`src/rtl/timer_counter_pkg.sv`:
```
// Shared constants for the memory-mapped down-counter: register offsets,
// CTRL bit positions, mode codes and FSM state encoding.
package timer_counter_pkg;

    localparam logic [1:0] ADDR_CTRL   = 2'd0;
    localparam logic [1:0] ADDR_PRESET = 2'd1;
    localparam logic [1:0] ADDR_COUNT  = 2'd2;

    localparam int CTRL_EN      = 0;
    localparam int CTRL_MODE_LO = 1;
    localparam int CTRL_MODE_HI = 2;
    localparam int CTRL_IM      = 3;

    localparam logic [1:0] MODE_ONESHOT = 2'b00;
    localparam logic [1:0] MODE_RELOAD  = 2'b01;

    typedef enum logic [1:0] {
        ST_IDLE = 2'd0,
        ST_LOAD = 2'd1,
        ST_CNT  = 2'd2,
        ST_INT  = 2'd3
    } state_e;

endpackage

```
`src/rtl/timer_counter.sv`:
```
// Programmable down-counter with CTRL/PRESET/COUNT register window and a
// level interrupt request gated by CTRL.IM.
module timer_counter
    import timer_counter_pkg::*;
#(
    parameter int W = 32
) (
    input  logic         clk,
    input  logic         reset,
    input  logic [31:0]  Addr,
    input  logic         WE,
    input  logic [W-1:0] Din,
    output logic [W-1:0] Dout,
    output logic         IRQ
);

    logic [3:0]   r_ctrl;
    logic [W-1:0] r_preset;
    logic [W-1:0] r_count;
    logic         r_irq_flag;
    state_e       r_state;
    state_e       w_state_next;

    logic [1:0]   w_sel;
    logic [1:0]   w_mode;
    logic         w_en;
    logic         w_wr_ctrl;
    logic         w_wr_preset;
    logic         w_load;
    logic         w_dec;
    logic         w_expire;
    logic         w_oneshot_done;
    logic         w_pulse_end;
    logic         w_addr_unused;

    assign w_sel         = Addr[3:2];
    assign w_addr_unused = ^{Addr[31:4], Addr[1:0]};
    assign w_mode        = r_ctrl[CTRL_MODE_HI:CTRL_MODE_LO];
    assign w_en          = r_ctrl[CTRL_EN];
    assign w_wr_ctrl     = WE && (w_sel == ADDR_CTRL);
    assign w_wr_preset   = WE && (w_sel == ADDR_PRESET);

    always_ff @(posedge clk) begin
        if (reset) begin
            r_state <= ST_IDLE;
        end else begin
            r_state <= w_state_next;
        end
    end

    always_comb begin
        w_state_next = r_state;
        case (r_state)
            ST_IDLE: if (w_en) w_state_next = ST_LOAD;
            ST_LOAD: w_state_next = ST_CNT;
            ST_CNT: begin
                if (!w_en) begin
                    w_state_next = ST_IDLE;
                end else if (r_count <= W'(1)) begin
                    w_state_next = ST_INT;
                end
            end
            ST_INT:  w_state_next = ST_IDLE;
            default: w_state_next = ST_IDLE;
        endcase
    end

    always_comb begin
        w_load         = (r_state == ST_LOAD);
        w_dec          = (r_state == ST_CNT) && w_en && (r_count > W'(1));
        w_expire       = (r_state == ST_CNT) && w_en && (r_count <= W'(1));
        w_oneshot_done = (r_state == ST_INT) && (w_mode == MODE_ONESHOT);
        w_pulse_end    = (r_state == ST_INT) && (w_mode != MODE_ONESHOT);
    end

    // A CPU write to CTRL or PRESET is the acknowledge; it beats any FSM update.
    always_ff @(posedge clk) begin
        if (reset) begin
            r_ctrl     <= '0;
            r_preset   <= '0;
            r_count    <= '0;
            r_irq_flag <= 1'b0;
        end else begin
            if (w_wr_ctrl) begin
                r_ctrl <= Din[3:0];
            end else if (w_oneshot_done) begin
                r_ctrl[CTRL_EN] <= 1'b0;
            end

            if (w_wr_preset) begin
                r_preset <= Din;
            end

            if (w_load) begin
                r_count <= r_preset;
            end else if (w_dec) begin
                r_count <= r_count - W'(1);
            end else if (w_expire) begin
                r_count <= '0;
            end

            if (w_wr_ctrl || w_wr_preset) begin
                r_irq_flag <= 1'b0;
            end else if (w_expire) begin
                r_irq_flag <= 1'b1;
            end else if (w_pulse_end) begin
                r_irq_flag <= 1'b0;
            end
        end
    end

    always_comb begin
        Dout = '0;
        case (w_sel)
            ADDR_CTRL:   Dout = {{(W-4){1'b0}}, r_ctrl};
            ADDR_PRESET: Dout = r_preset;
            ADDR_COUNT:  Dout = r_count;
            default:     Dout = '0;
        endcase
    end

    assign IRQ = r_irq_flag & r_ctrl[CTRL_IM];

endmodule

```
`config.mk`:
```
export PLATFORM = asap7
export DESIGN_NAME = timer_counter
export DESIGN_NICKNAME = d
export VERILOG_FILES = /design/src/rtl/timer_counter_pkg.sv /design/src/rtl/timer_counter.sv
export SDC_FILE = /design/constraint.sdc
export NUM_CORES = 1
export LEC_CHECK = 0
export BUFFER_PORTS_ARGS = -buffer_cell BUFx2_ASAP7_75t_R
export CORE_MARGIN = 1
export CORE_UTILIZATION = 35
export CORNER = TC
export CTS_CLUSTER_SIZE = 16
export DETAILED_ROUTE_END_ITERATION = 12
export GPL_TIMING_DRIVEN = 0
export PLACE_DENSITY = 0.54
export SYNTH_ARGS = -nofsm -noshare
export SYNTH_HDL_FRONTEND = slang
export SYNTH_SLANG_ARGS = --single-unit
```
`constraint.sdc`:
```
# times in ps, capacitances in fF
create_clock -name clk -period 390 [get_ports clk]
set_clock_uncertainty 5 [all_clocks]
set_input_delay 0 -clock clk [delete_from_list [all_inputs] [get_ports clk]]
set_output_delay 0 -clock clk [all_outputs]
set_load 10 [all_outputs]
```
## Yosys cells after proc, flatten, opt, wreduce, memory -nomap -nowiden

Cells that the tools add are included.

| word-level totals | value |
|---|---|
| bits in writable memories | 0 |
| bits in latches | 0 |
| flip-flop bits (word level) | 71 |
| bits of input ports | 67 |
| logic and storage cells | 46 |
| output and inout port bits | 33 |
| memories | 0 |
| bits in read-only memories | 0 |

| operators by class | value |
|---|---|
| shifts and indexed selects | 0 |
| equality and inequality tests | 7 |
| multiply operators | 0 |
| muxes and demuxes | 12 |
| add/subtract/negate cells | 1 |
| div/mod/pow operators | 0 |
| magnitude comparators | 2 |
| reductions and logical operators | 17 |
| bitwise operators | 1 |

Operator list:

| operator | number |
|---|---|
| two-way mux 32 bit | 3 |
| case mux 32 bit (3 select lines) | 1 |
| greater-than comparator 32 x 1 -> 1 bit (second input constant) | 1 |
| less-or-equal comparator 32 x 1 -> 1 bit (second input constant) | 1 |
| subtractor 32 x 1 -> 32 bit (second input constant) | 1 |
| case mux 2 bit (4 select lines) | 1 |
| logical AND 1 bit | 7 |
| equality test 2 bit (second input constant) | 3 |
| logical NOT 2 bit | 3 |
| two-way mux 2 bit | 3 |
| nonzero test 2 bit | 3 |
| equality test 2 x 1 -> 1 bit (second input constant) | 2 |
| two-way mux 1 bit | 4 |
| != test 3 bit (second input constant) | 1 |
| nonzero test 3 bit | 1 |
| != test 2 bit (second input constant) | 1 |
| AND reduction 2 bit | 1 |
| OR reduction 2 bit | 1 |
| bitwise AND 1 bit | 1 |
| logical OR 1 bit | 1 |

## Logic depth before layout (Yosys ltp)

Gate-level depths: netlist of the first run.

| logic depth | value |
|---|---|
| depth in word-level cells | 6 |
| gate-level depth with buffers | 8 |
| mapped depth without buffers | 6 |

## Least setup slack after synthesis of the first run

Ideal clock, no wire load.

| path | value |
|---|---|
| kind | reg-to-reg |
| from | register r_count[0] |
| to | register r_count[20] |
| stages on the path, launching flop included | 8 |
| slack | 92.0 ps |
| data arrival time | 275.9 ps |
| buffers on the path | 1 |
| path through | DFFHQNx1 -> AND4x1 -> BUFx6f -> AND4x2 -> OA211x2 -> XOR2x2 -> OAI22x1 -> AND2x2 |

| between the ends | value |
|---|---|
| longest elaborated chain between the ends | 4 |

Ends and longest elaborated chain:

| item | line | source |
|---|---|---|
| start, declared | timer_counter.sv:19 | `logic [W-1:0] r_count;` |
| start signal, assigned | timer_counter.sv:95 | `r_count <= r_preset;` |
| start signal, assigned | timer_counter.sv:97 | `r_count <= r_count - W'(1);` |
| greater-than comparator 32 x 1 -> 1 bit | timer_counter.sv:70 | `w_dec = (r_state == ST_CNT) && w_en && (r_count > W'(1));` |
| logical AND 1 bit | timer_counter.sv:70 |  |
| two-way mux 32 bit | timer_counter.sv:96 | `end else if (w_dec) begin` |
| two-way mux 32 bit | timer_counter.sv:94 | `if (w_load) begin` |

Several ways; a longest one is shown, not always the timed one.
A chain may end at the register's enable or synchronous reset.

## Final worst setup path of the first run

| path | value |
|---|---|
| from | register r_state[0] |
| to | register r_count[2] |

| between the ends | value |
|---|---|
| longest elaborated chain between the ends | 5 |

Ends and longest elaborated chain:

| item | line | source |
|---|---|---|
| start, declared | timer_counter.sv:21 | `state_e r_state;` |
| start signal, assigned | timer_counter.sv:47 | `r_state <= w_state_next;` |
| equality test 2 bit | timer_counter.sv:70, timer_counter.sv:71 |  |
| logical AND 1 bit | timer_counter.sv:70, timer_counter.sv:71 |  |
| logical AND 1 bit | timer_counter.sv:70 |  |
| two-way mux 32 bit | timer_counter.sv:96 |  |
| two-way mux 32 bit | timer_counter.sv:94 |  |

Several ways; a longest one is shown, not always the timed one.

==> results of run 1 <==
[cell families after synthesis]
group                  synth area share
AO/OA/AOI/OAI                     0.326
XOR/XNOR                         0.0363
buffers and inverters            0.0696
flip-flops                        0.355
AND/OR/NAND/NOR                   0.212
[flip-flops by register name, indices dropped and copies added, names as in the netlist]
| name | cells |
|---|---|
| r_ctrl | 4 |
| r_preset | 32 |
| r_state | 2 |
| r_irq_flag | 1 |
| r_count | 32 |
[power groups by stage]
stage / sequential [uW] / combinational, uW / clock [uW]
floorplan: 240 / 61.1 / 0
global placement: 241 / 76.2 / 0
detailed placement: 241 / 76.6 / 0
CTS: 232 / 94.3 / 215
global route: 232 / 98.6 / 222
finish: 232 / 94.6 / 213
[final cells by class]
class,instances,area share
tap,94,0.0359
buffer,35,0.0393
clock inverter,1,0.000955
clock buffer,15,0.0330
inverter,24,0.0137
multi-input combinational,300,0.439
timing repair buffer,175,0.167
sequential,71,0.271
[placed cells by master (no fill, tap or decap), drive strengths merged]
cell and instances:
BUF 225, DFFHQN 71, NAND2 44, OA211 40, OAI22 36, OA21 26, INV 25, AND4 24
NOR2 22, AND2 21, AND3 13, AO32 12, AO21 10, AOI21 9, OA22 8, OA222 7
XNOR2 7, XOR2 6, OR3 5, OAI21 3, AND5 3, OR2 2, AO31 1, AOI22 1
[Yosys cell counts, drive strengths merged (10+ instances only)]
master and count:
DFFHQN 71, NAND2 44, OA211 40, OAI22 36, BUF 35, OA21 26
AND4 24, INV 24, NOR2 22, AND2 21, AND3 13, AO32 12
AO21 10
[routing by layer]
layer  GRT usage  part of all wire  up-vias  wire, um
M4        0.0204             0.071       53       111
M3         0.173              0.48      257       756
M2         0.200              0.41     2720       649
M6             0                 0        0         0
M1             -                 -     1961         -
M5        0.0317             0.035        0        55
M7             0                 0        -         0
[tightest hold or removal path: stages]
cell,delay (ps)
BUFx2,15
BUFx2,17
BUFx2,17
OA211x2,29
BUFx2,18
[through the flow]
step	hold WS, ps	instance area, um^2	cells	util
after global routing	6.55	76.4	715	0.468
final	10.5	76.4	715	0.468
after floorplan	14.4	58.3	430	-
after global placement	30.8	65.8	590	0.404
after CTS	7.89	76.4	715	0.468
after detailed placement	30.8	65.8	590	0.404
[path summary, 6_finish.rpt]
path / cells past startpoint / endpoint / slack, ps
max reg2reg: 8 / r_count[2]$_SDFFE_PP0P_ / 49
max: 8 / r_count[2]$_SDFFE_PP0P_ / 49
min: 5 / r_preset[29]$_SDFFE_PP0P_ / 10
min reg2reg: 1 / r_state[0]$_SDFFE_PP0P_ / 62
==> impl_metrics.py, run 1 <==
metrics = {
    "place": {
        "portBuffers": 66,
        "dp_hpwl_um": 1070,
        "gp_congestion": 0.564,
        "pre_cts_ws_ps": 65.7,
    },
    "synthesis": {
        "yosys.area.top_type": "DFFHQNx1",
        "ys_warn_count": 1,
        "synth.area.top_cells": "DFFHQNx1, OAI22x1, OA211x2",
        "synth_nets": 497,
        "ys_seq_area_frac": 0.355,
        "synth_top_area_frac": 0.355,
        "async_flop_share": 0,
        "synth_area_um2": 58.3,
        "syn_inst": 430,
        "synth.avg_cell_area_um2": 0.135,
        "synth_flop_cell": "DFFHQNx1",
        "ys_seq_elements": 71,
        "synthDistinctLibCells": 30,
    },
    "grt": {
        "grt_max_degree": 13,
        "grt_pass1_wl_um": 2460,
        "globalRouteTotalUtil": 0.0874,
        "grt_pass1_vias": 4842,
        "overflow": 0,
    },
    "critical_path": {
        "slowest_delay_ps": 69,
        "timing.rr.start": "r_state[0]$_SDFFE_PP0P_",
        "start_kind": "flop",
        "end_kind": "flop",
        "crit_start": "r_state[0]$_SDFFE_PP0P_",
        "cp_cell_sequence": "INVx1 > OR3x1 > NAND2x1 > BUFx2 > BUFx2 > OA222x2 > NOR2x1 > BUFx2",
        "arrival_ps": 398,
        "critPathSlowestCell": "DFFHQNx1",
        "path_max_fanout": 10,
        "path_common_cell": "BUFx2",
        "cp.required_ps": 446,
        "path_class": "flop to flop",
        "path_buf_inv": 4,
        "path_delay_family": "buffers and inverters",
    },
    "cells_and_area": {
        "nets": 683,
        "area_growth_pct": 31.1,
        "diodes": 0,
        "multi_input_area_um2": 33.5,
        "seqCellArea_um2": 20.7,
        "fill_cells": 875,
        "drive_above_1_share": 0.557,
    },
    "power": {
        "p_clk_frac": 0.395,
        "p_sw_frac": 0.258,
        "total_power_uw": 539,
        "power.internal_uw": 400,
        "powerDensity_nw_per_um2": 7060,
        "ir_worst_vdd_uv": 2150,
        "switchingPower_uw": 139,
        "p_comb_frac": 0.175,
        "p_seq_frac": 0.430,
        "leakage_uw": 0.0792,
    },
    "timing": {
        "setup_viol": 0,
        "setup_tns_ps": 0,
        "fin_ws_ps": 48.7,
        "period_share": 0.875,
        "fmax_mhz": 2930,
        "worstMarginPinSlew_ps": 154,
        "hold_viol_final": 0,
        "drv_slew": 0,
        "grt_setup_unrepaired": "no",
        "slew_headroom": 0.520,
        "min_period_ps": 341,
    },
    "cts": {
        "cts_buffers": 9,
        "ctsResizeCount": 0,
        "tritoncts": "done",
        "cts_hold_buf": 109,
        "cts.path.max_buffers": 2,
        "cts_setup_buffers": 0,
        "clkTransAtPathRegs_ps": 25,
        "cts.sinks": 71,
        "cts_htree_levels": 3,
        "root_buffer": "BUFx4",
        "clock_latency_ps": 64,
    },
    "routing": {
        "vias": 4991,
        "detail-route-antenna-nets": 0,
        "drtIter0Drc": 77,
        "routed_wl_um": 1570,
        "drt-wirelength-per-cell_um": 2.20,
        "viasPerCell": 6.98,
        "drc": 0,
        "firstDrtPassIters": 4,
    },
    "floorplan": {
        "pin_count": 100,
        "start_util": 0.357,
        "fp.dieW_um": 14.9,
        "dieArea_um2": 222,
        "coreArea_um2": 163,
        "rows": 47,
        "die_h_um": 14.9,
    },
    "run": {
        "cap_viol_max_count": 0,
    },
    "hold_path": {
        "hp-class": "input pin to flop",
        "hold_start": "Din[29]",
    },
    "status": {
        "status": "finished, final reports clean",
    },
}
Power figures use the tool's default switching activity.
==> run 2: changes to the inputs <==
--- a/config.mk
+++ b/config.mk
@@ -6,6 +6,7 @@
 export NUM_CORES = 1
 export LEC_CHECK = 0
 export BUFFER_PORTS_ARGS = -buffer_cell BUFx2_ASAP7_75t_R
+export CORE_ASPECT_RATIO = 0.7
 export CORE_MARGIN = 1
 export CORE_UTILIZATION = 35
 export CORNER = TC
==> run 2 against run 1 <==
Net effect: setup slack gained 0.087 ps; clock-buffer cell count shrank 2; register-to-register slack about the same; cell count decreased by 2.2%; global-route usage about the same; sequential power about the same; largest cell class unchanged; critical path depth did not move; first-iteration DRC count grew 36%; clock power decreased by 37%.
==> impl_metrics.py, run 2 (synthesis gave the netlist of run 1 again) <==
metrics = {
    "power": {
        "leakage_uw": 0.0771,
        "p_sw_frac": 0.291,
        "power.internal_uw": 327,
        "ir_worst_vdd_uv": 2550,
        "p_seq_frac": 0.502,
        "p_comb_frac": 0.205,
        "p_clk_frac": 0.293,
        "switchingPower_uw": 134,
        "powerDensity_nw_per_um2": 6170,
        "total_power_uw": 462,
    },
    "critical_path": {
        "cp.required_ps": 448,
        "arrival_ps": 399,
        "timing.rr.start": "r_state[0]$_SDFFE_PP0P_",
        "path_class": "flop to flop",
        "path_max_fanout": 10,
        "crit_start": "r_state[0]$_SDFFE_PP0P_",
        "end_kind": "flop",
        "start_kind": "flop",
    },
    "timing": {
        "worstMarginPinSlew_ps": 140,
        "slew_headroom": 0.562,
        "grt_setup_unrepaired": "no",
        "min_period_ps": 341,
        "setup_tns_ps": 0,
        "setup_viol": 0,
        "fmax_mhz": 2930,
        "hold_viol_final": 0,
        "period_share": 0.875,
        "drv_slew": 0,
    },
    "floorplan": {
        "fp.dieW_um": 17.4,
        "rows": 39,
        "start_util": 0.360,
        "dieArea_um2": 223,
        "pin_count": 100,
        "die_h_um": 12.8,
        "coreArea_um2": 162,
    },
    "cells_and_area": {
        "diodes": 0,
        "nets": 683,
        "reg.largest.list": "r_count: 32 flops, r_preset: 32 flops, r_ctrl: 4 flops",
        "fill_cells": 882,
        "mostFrequentLayoutCells": "BUFx2, DFFHQNx1, NAND2x1",
        "area_growth_pct": 28.3,
        "layout_commonest_cell": "BUFx2",
        "fin_cells": 699,
        "drive_above_1_share": 0.557,
    },
    "routing": {
        "viasPerCell": 7.27,
        "detail-route-antenna-nets": 0,
        "vias": 5080,
        "routed_wl_um": 1580,
        "drtIter0Drc": 105,
        "drt-wirelength-per-cell_um": 2.26,
        "firstDrtPassIters": 3,
        "drc": 0,
    },
    "cts": {
        "clkTransAtPathRegs_ps": 23,
        "cts_setup_buffers": 0,
        "cts_htree_levels": 3,
        "cts.sinks": 71,
        "root_buffer": "BUFx4",
        "tritoncts": "done",
        "cts.path.max_buffers": 2,
        "clock_latency_ps": 65,
        "cts_buffers": 9,
    },
    "place": {
        "portBuffers": 66,
        "dpl.cell_count": 574,
        "dp_hpwl_um": 1110,
        "gp_congestion": 0.575,
    },
    "grt": {
        "globalRouteTotalUtil": 0.0875,
        "grt_pass1_wl_um": 2440,
        "grt_max_degree": 12,
        "grt_pass1_vias": 4768,
        "overflow": 0,
    },
    "hold_path": {
        "hp-class": "input pin to flop",
        "hold_start": "Addr[3]",
    },
    "run": {
        "cap_viol_max_count": 0,
    },
    "status": {
        "status": "finished, final reports clean",
    },
}
[run 2: layout make-up]
type,instances,area (um^2),area share
Tap cell,78,2.27,0.0304
Sequential cell,71,20.7,0.277
Multi-Input combinational cell,300,33.5,0.448
Buffer,35,3.00,0.0402
Clock buffer,13,1.25,0.0168
Timing Repair Buffer,175,12.8,0.171
Clock inverter,3,0.219,0.00293
Inverter,24,1.05,0.0140
[run 2: worst paths after layout]
path	cells after the start	to	slack (ps)
worst min register to register	1	r_state[0]$_SDFFE_PP0P_	66
worst max register to register	8	r_count[2]$_SDFFE_PP0P_	49
worst min-delay path	4	r_irq_flag$_SDFFE_PP0P_	8
worst max-delay path	8	r_count[2]$_SDFFE_PP0P_	49
[run 2: layer usage]
layer  GRT usage  routed length [um]  vias to the layer above  share of wire
M7             0                   0                        -              0
M6             0                   0                        0              0
M5        0.0149                  25                        0          0.016
M4        0.0361                 128                       37          0.081
M3         0.158                 696                      245           0.44
M2         0.219                 732                     2836           0.46
M1             -                   -                     1962              -
[run 2: per-stage QoR]
step | utilization | worst slack (ps) | hold WS, ps | cell area [um^2]
finish | 0.461 | 48.8 | 8.24 | 74.8
global route | 0.461 | 42.3 | 4.91 | 74.8
detailed placement | 0.403 | 63.7 | 30.8 | 65.3
CTS | 0.461 | 54.8 | 0.476 | 74.7
global placement | 0.403 | 63.9 | 30.7 | 65.3
floorplan | - | 92.0 | 14.4 | 58.3
[run 2: power groups by stage]
stage / clock (uW) / combinational [uW] / sequential (uW)
floorplan: 0 / 61.1 / 240
global placement: 0 / 76.2 / 241
detailed placement: 0 / 76.7 / 241
CTS: 136 / 94.3 / 232
global route: 143 / 98.9 / 232
finish: 135 / 94.8 / 232
[run 2: worst max-delay path, cell delays in order, from the launching register on]
cell and delay, ps:
DFFHQNx1 70, INVx1 30, OR3x1 47, NAND2x1 28
BUFx2 42, BUFx2 43, OA222x2 40, NOR2x1 10
BUFx2 21
[run 2: timing repair]
action | 4_1_cts | 5_1_grt
endpoints found under the hold margin | 47 | 1
hold buffers | 108 | 1
gates resized for setup | 0 | 0
==> run 3: changes to the inputs <==
--- a/config.mk
+++ b/config.mk
@@ -6,14 +6,15 @@
 export NUM_CORES = 1
 export LEC_CHECK = 0
 export BUFFER_PORTS_ARGS = -buffer_cell BUFx2_ASAP7_75t_R
+export CELL_PAD_IN_SITES_DETAIL_PLACEMENT = 0
+export CELL_PAD_IN_SITES_GLOBAL_PLACEMENT = 1
 export CORE_ASPECT_RATIO = 0.7
-export CORE_MARGIN = 1
-export CORE_UTILIZATION = 35
+export CORE_UTILIZATION = 40
 export CORNER = TC
 export CTS_CLUSTER_SIZE = 16
 export DETAILED_ROUTE_END_ITERATION = 12
 export GPL_TIMING_DRIVEN = 0
-export PLACE_DENSITY = 0.54
+export PLACE_DENSITY = 0.73
 export SYNTH_ARGS = -nofsm -noshare
 export SYNTH_HDL_FRONTEND = slang
 export SYNTH_SLANG_ARGS = --single-unit
==> run 3 against run 2 <==
Net effect: wire length decreased by 3.9%; setup slack better by 2.9 ps; cell count is 0.72% lower; critical path depth unchanged; register-to-register slack better by 3 ps; utilization grew 6.4 points; hold slack worse by 0.46 ps; power increased by 10%; largest cell class unchanged; final area rose by 0.76%; largest power group unchanged.
==> impl_metrics.py, run 3 (synthesis gave the netlist of run 1 again) <==
metrics = {
    "critical_path": {
        "cp_cell_sequence": "INVx1 > OR3x1 > NAND2x1 > BUFx2 > BUFx2 > OA21x2 > NOR2x1 > OA21x2",
        "end_kind": "flop",
        "timing.rr.start": "r_state[0]$_SDFFE_PP0P_",
        "cp.required_ps": 444,
        "slowest_delay_ps": 69,
        "crit_start": "r_state[0]$_SDFFE_PP0P_",
        "path_buf_inv": 3,
        "arrival_ps": 393,
        "path_class": "flop to flop",
        "critPathSlowestCell": "DFFHQNx1",
        "path_delay_family": "buffers and inverters",
        "start_kind": "flop",
        "path_max_fanout": 10,
    },
    "place": {
        "dp_hpwl_um": 1060,
        "portBuffers": 66,
        "pre_cts_ws_ps": 65.5,
        "gp_congestion": 0.566,
    },
    "timing": {
        "setup_tns_ps": 0,
        "period_share": 0.868,
        "setup_viol": 0,
        "grt_setup_unrepaired": "no",
        "fmax_mhz": 2960,
        "drv_slew": 0,
        "hold_viol_final": 0,
        "min_period_ps": 338,
        "fin_ws_ps": 51.6,
        "slew_headroom": 0.551,
        "worstMarginPinSlew_ps": 144,
    },
    "power": {
        "powerDensity_nw_per_um2": 6750,
        "leakage_uw": 0.0784,
        "ir_worst_vdd_uv": 1960,
    },
    "routing": {
        "top_layer_used": "M5",
        "drt-wirelength-per-cell_um": 2.19,
        "routed-wl-m3_um": 662,
        "drc": 0,
        "wl_m2_um": 684,
        "detail-route-antenna-nets": 0,
        "drtIter0Drc": 105,
        "viasPerCell": 7.36,
        "wl_m4_um": 145,
        "routed_wl_um": 1520,
        "firstDrtPassIters": 4,
        "vias": 5108,
    },
    "cells_and_area": {
        "layout_commonest_cell": "BUFx2",
        "fill_cells": 760,
        "drive_above_1_share": 0.556,
        "nets": 683,
        "diodes": 0,
        "area_growth_pct": 29.3,
        "reg.largest.list": "r_count: 32 flops, r_preset: 32 flops, r_ctrl: 4 flops",
        "mostFrequentLayoutCells": "BUFx2, DFFHQNx1, NAND2x1",
    },
    "cts": {
        "clock_latency_ps": 65,
        "cts_buffers": 9,
        "cts.sinks": 71,
        "ctsResizeCount": 0,
        "clkTransAtPathRegs_ps": 24,
        "cts.path.max_buffers": 2,
        "cts_setup_buffers": 0,
        "root_buffer": "BUFx4",
        "cts_htree_levels": 3,
        "tritoncts": "done",
    },
    "floorplan": {
        "fp.dieW_um": 16.4,
        "start_util": 0.406,
        "coreArea_um2": 143,
        "rows": 37,
        "die_h_um": 12.1,
        "pin_count": 100,
        "dieArea_um2": 199,
    },
    "grt": {
        "grt_max_degree": 12,
        "globalRouteTotalUtil": 0.0948,
        "overflow": 0,
        "grt_pass1_vias": 4737,
        "grt_pass1_wl_um": 2390,
    },
    "hold_path": {
        "hp-class": "input pin to flop",
        "hold_start": "Addr[3]",
    },
    "run": {
        "cap_viol_max_count": 0,
    },
    "status": {
        "status": "finished, final reports clean",
    },
}
[run 3: cell type report]
cell class / instances / area (um^2) / area share
inverters: 24 / 1.05 / 0.0139
multi-input cells: 300 / 33.5 / 0.445
well taps: 74 / 2.16 / 0.0286
plain buffers: 35 / 3.00 / 0.0399
repair buffers: 175 / 12.8 / 0.169
flip-flops and latches: 71 / 20.7 / 0.275
clock buffers: 15 / 2.16 / 0.0286
[run 3: tightest hold or removal path: cells and delay by family]
family	cells	cell delay, ps
AO/OA/AOI/OAI	1	30
buffers and inverters	3	62
[run 3: routing by layer]
layer | vias to the layer above | GRT usage
M1 | 1961 | -
M7 | - | 0
M3 | 299 | 0.168
M4 | 40 | 0.0310
M6 | 0 | 0
M5 | 0 | 0.0192
M2 | 2808 | 0.247
[run 3: repair_timing]
| action | CTS | global route |
|---|---|---|
| hold buffers | 108 | 1 |
| endpoints found under the setup margin | 0 | 0 |
| hold endpoints to repair | 47 | 1 |
[run 3: through the flow]
step	hold slack [ps]	cells	utilization	instance area (um^2)	power, uW
after floorplan	14.4	430	-	58.3	301
after global placement	30.7	570	0.455	65.2	317
after detailed placement	30.8	570	0.455	65.2	317
after CTS	0.307	693	0.524	75.3	511
after global routing	4.67	694	0.525	75.3	523
final	7.78	694	0.525	75.3	509
[run 3: where the power goes]
group / switching [uW] / internal (uW) / total (uW) / leakage (uW)
Combinational: 46.8 / 47.4 / 94.3 / 0.0598
Sequential: 8.71 / 223 / 232 / 0.0157
Clock: 76.4 / 106 / 182 / 0.00292
Total: 132 / 377 / 509 / 0.0784
[run 3: path summary, 6_finish.rpt]
kind                                   end  slack (ps)  cells past startpoint
setup reg to reg  r_count[16]$_SDFFE_PP0P_          52                      8
hold reg to reg    r_state[0]$_SDFFE_PP0P_          64                      1
hold / removal     r_irq_flag$_SDFFE_PP0P_           8                      4
setup / recovery  r_count[16]$_SDFFE_PP0P_          52                      8
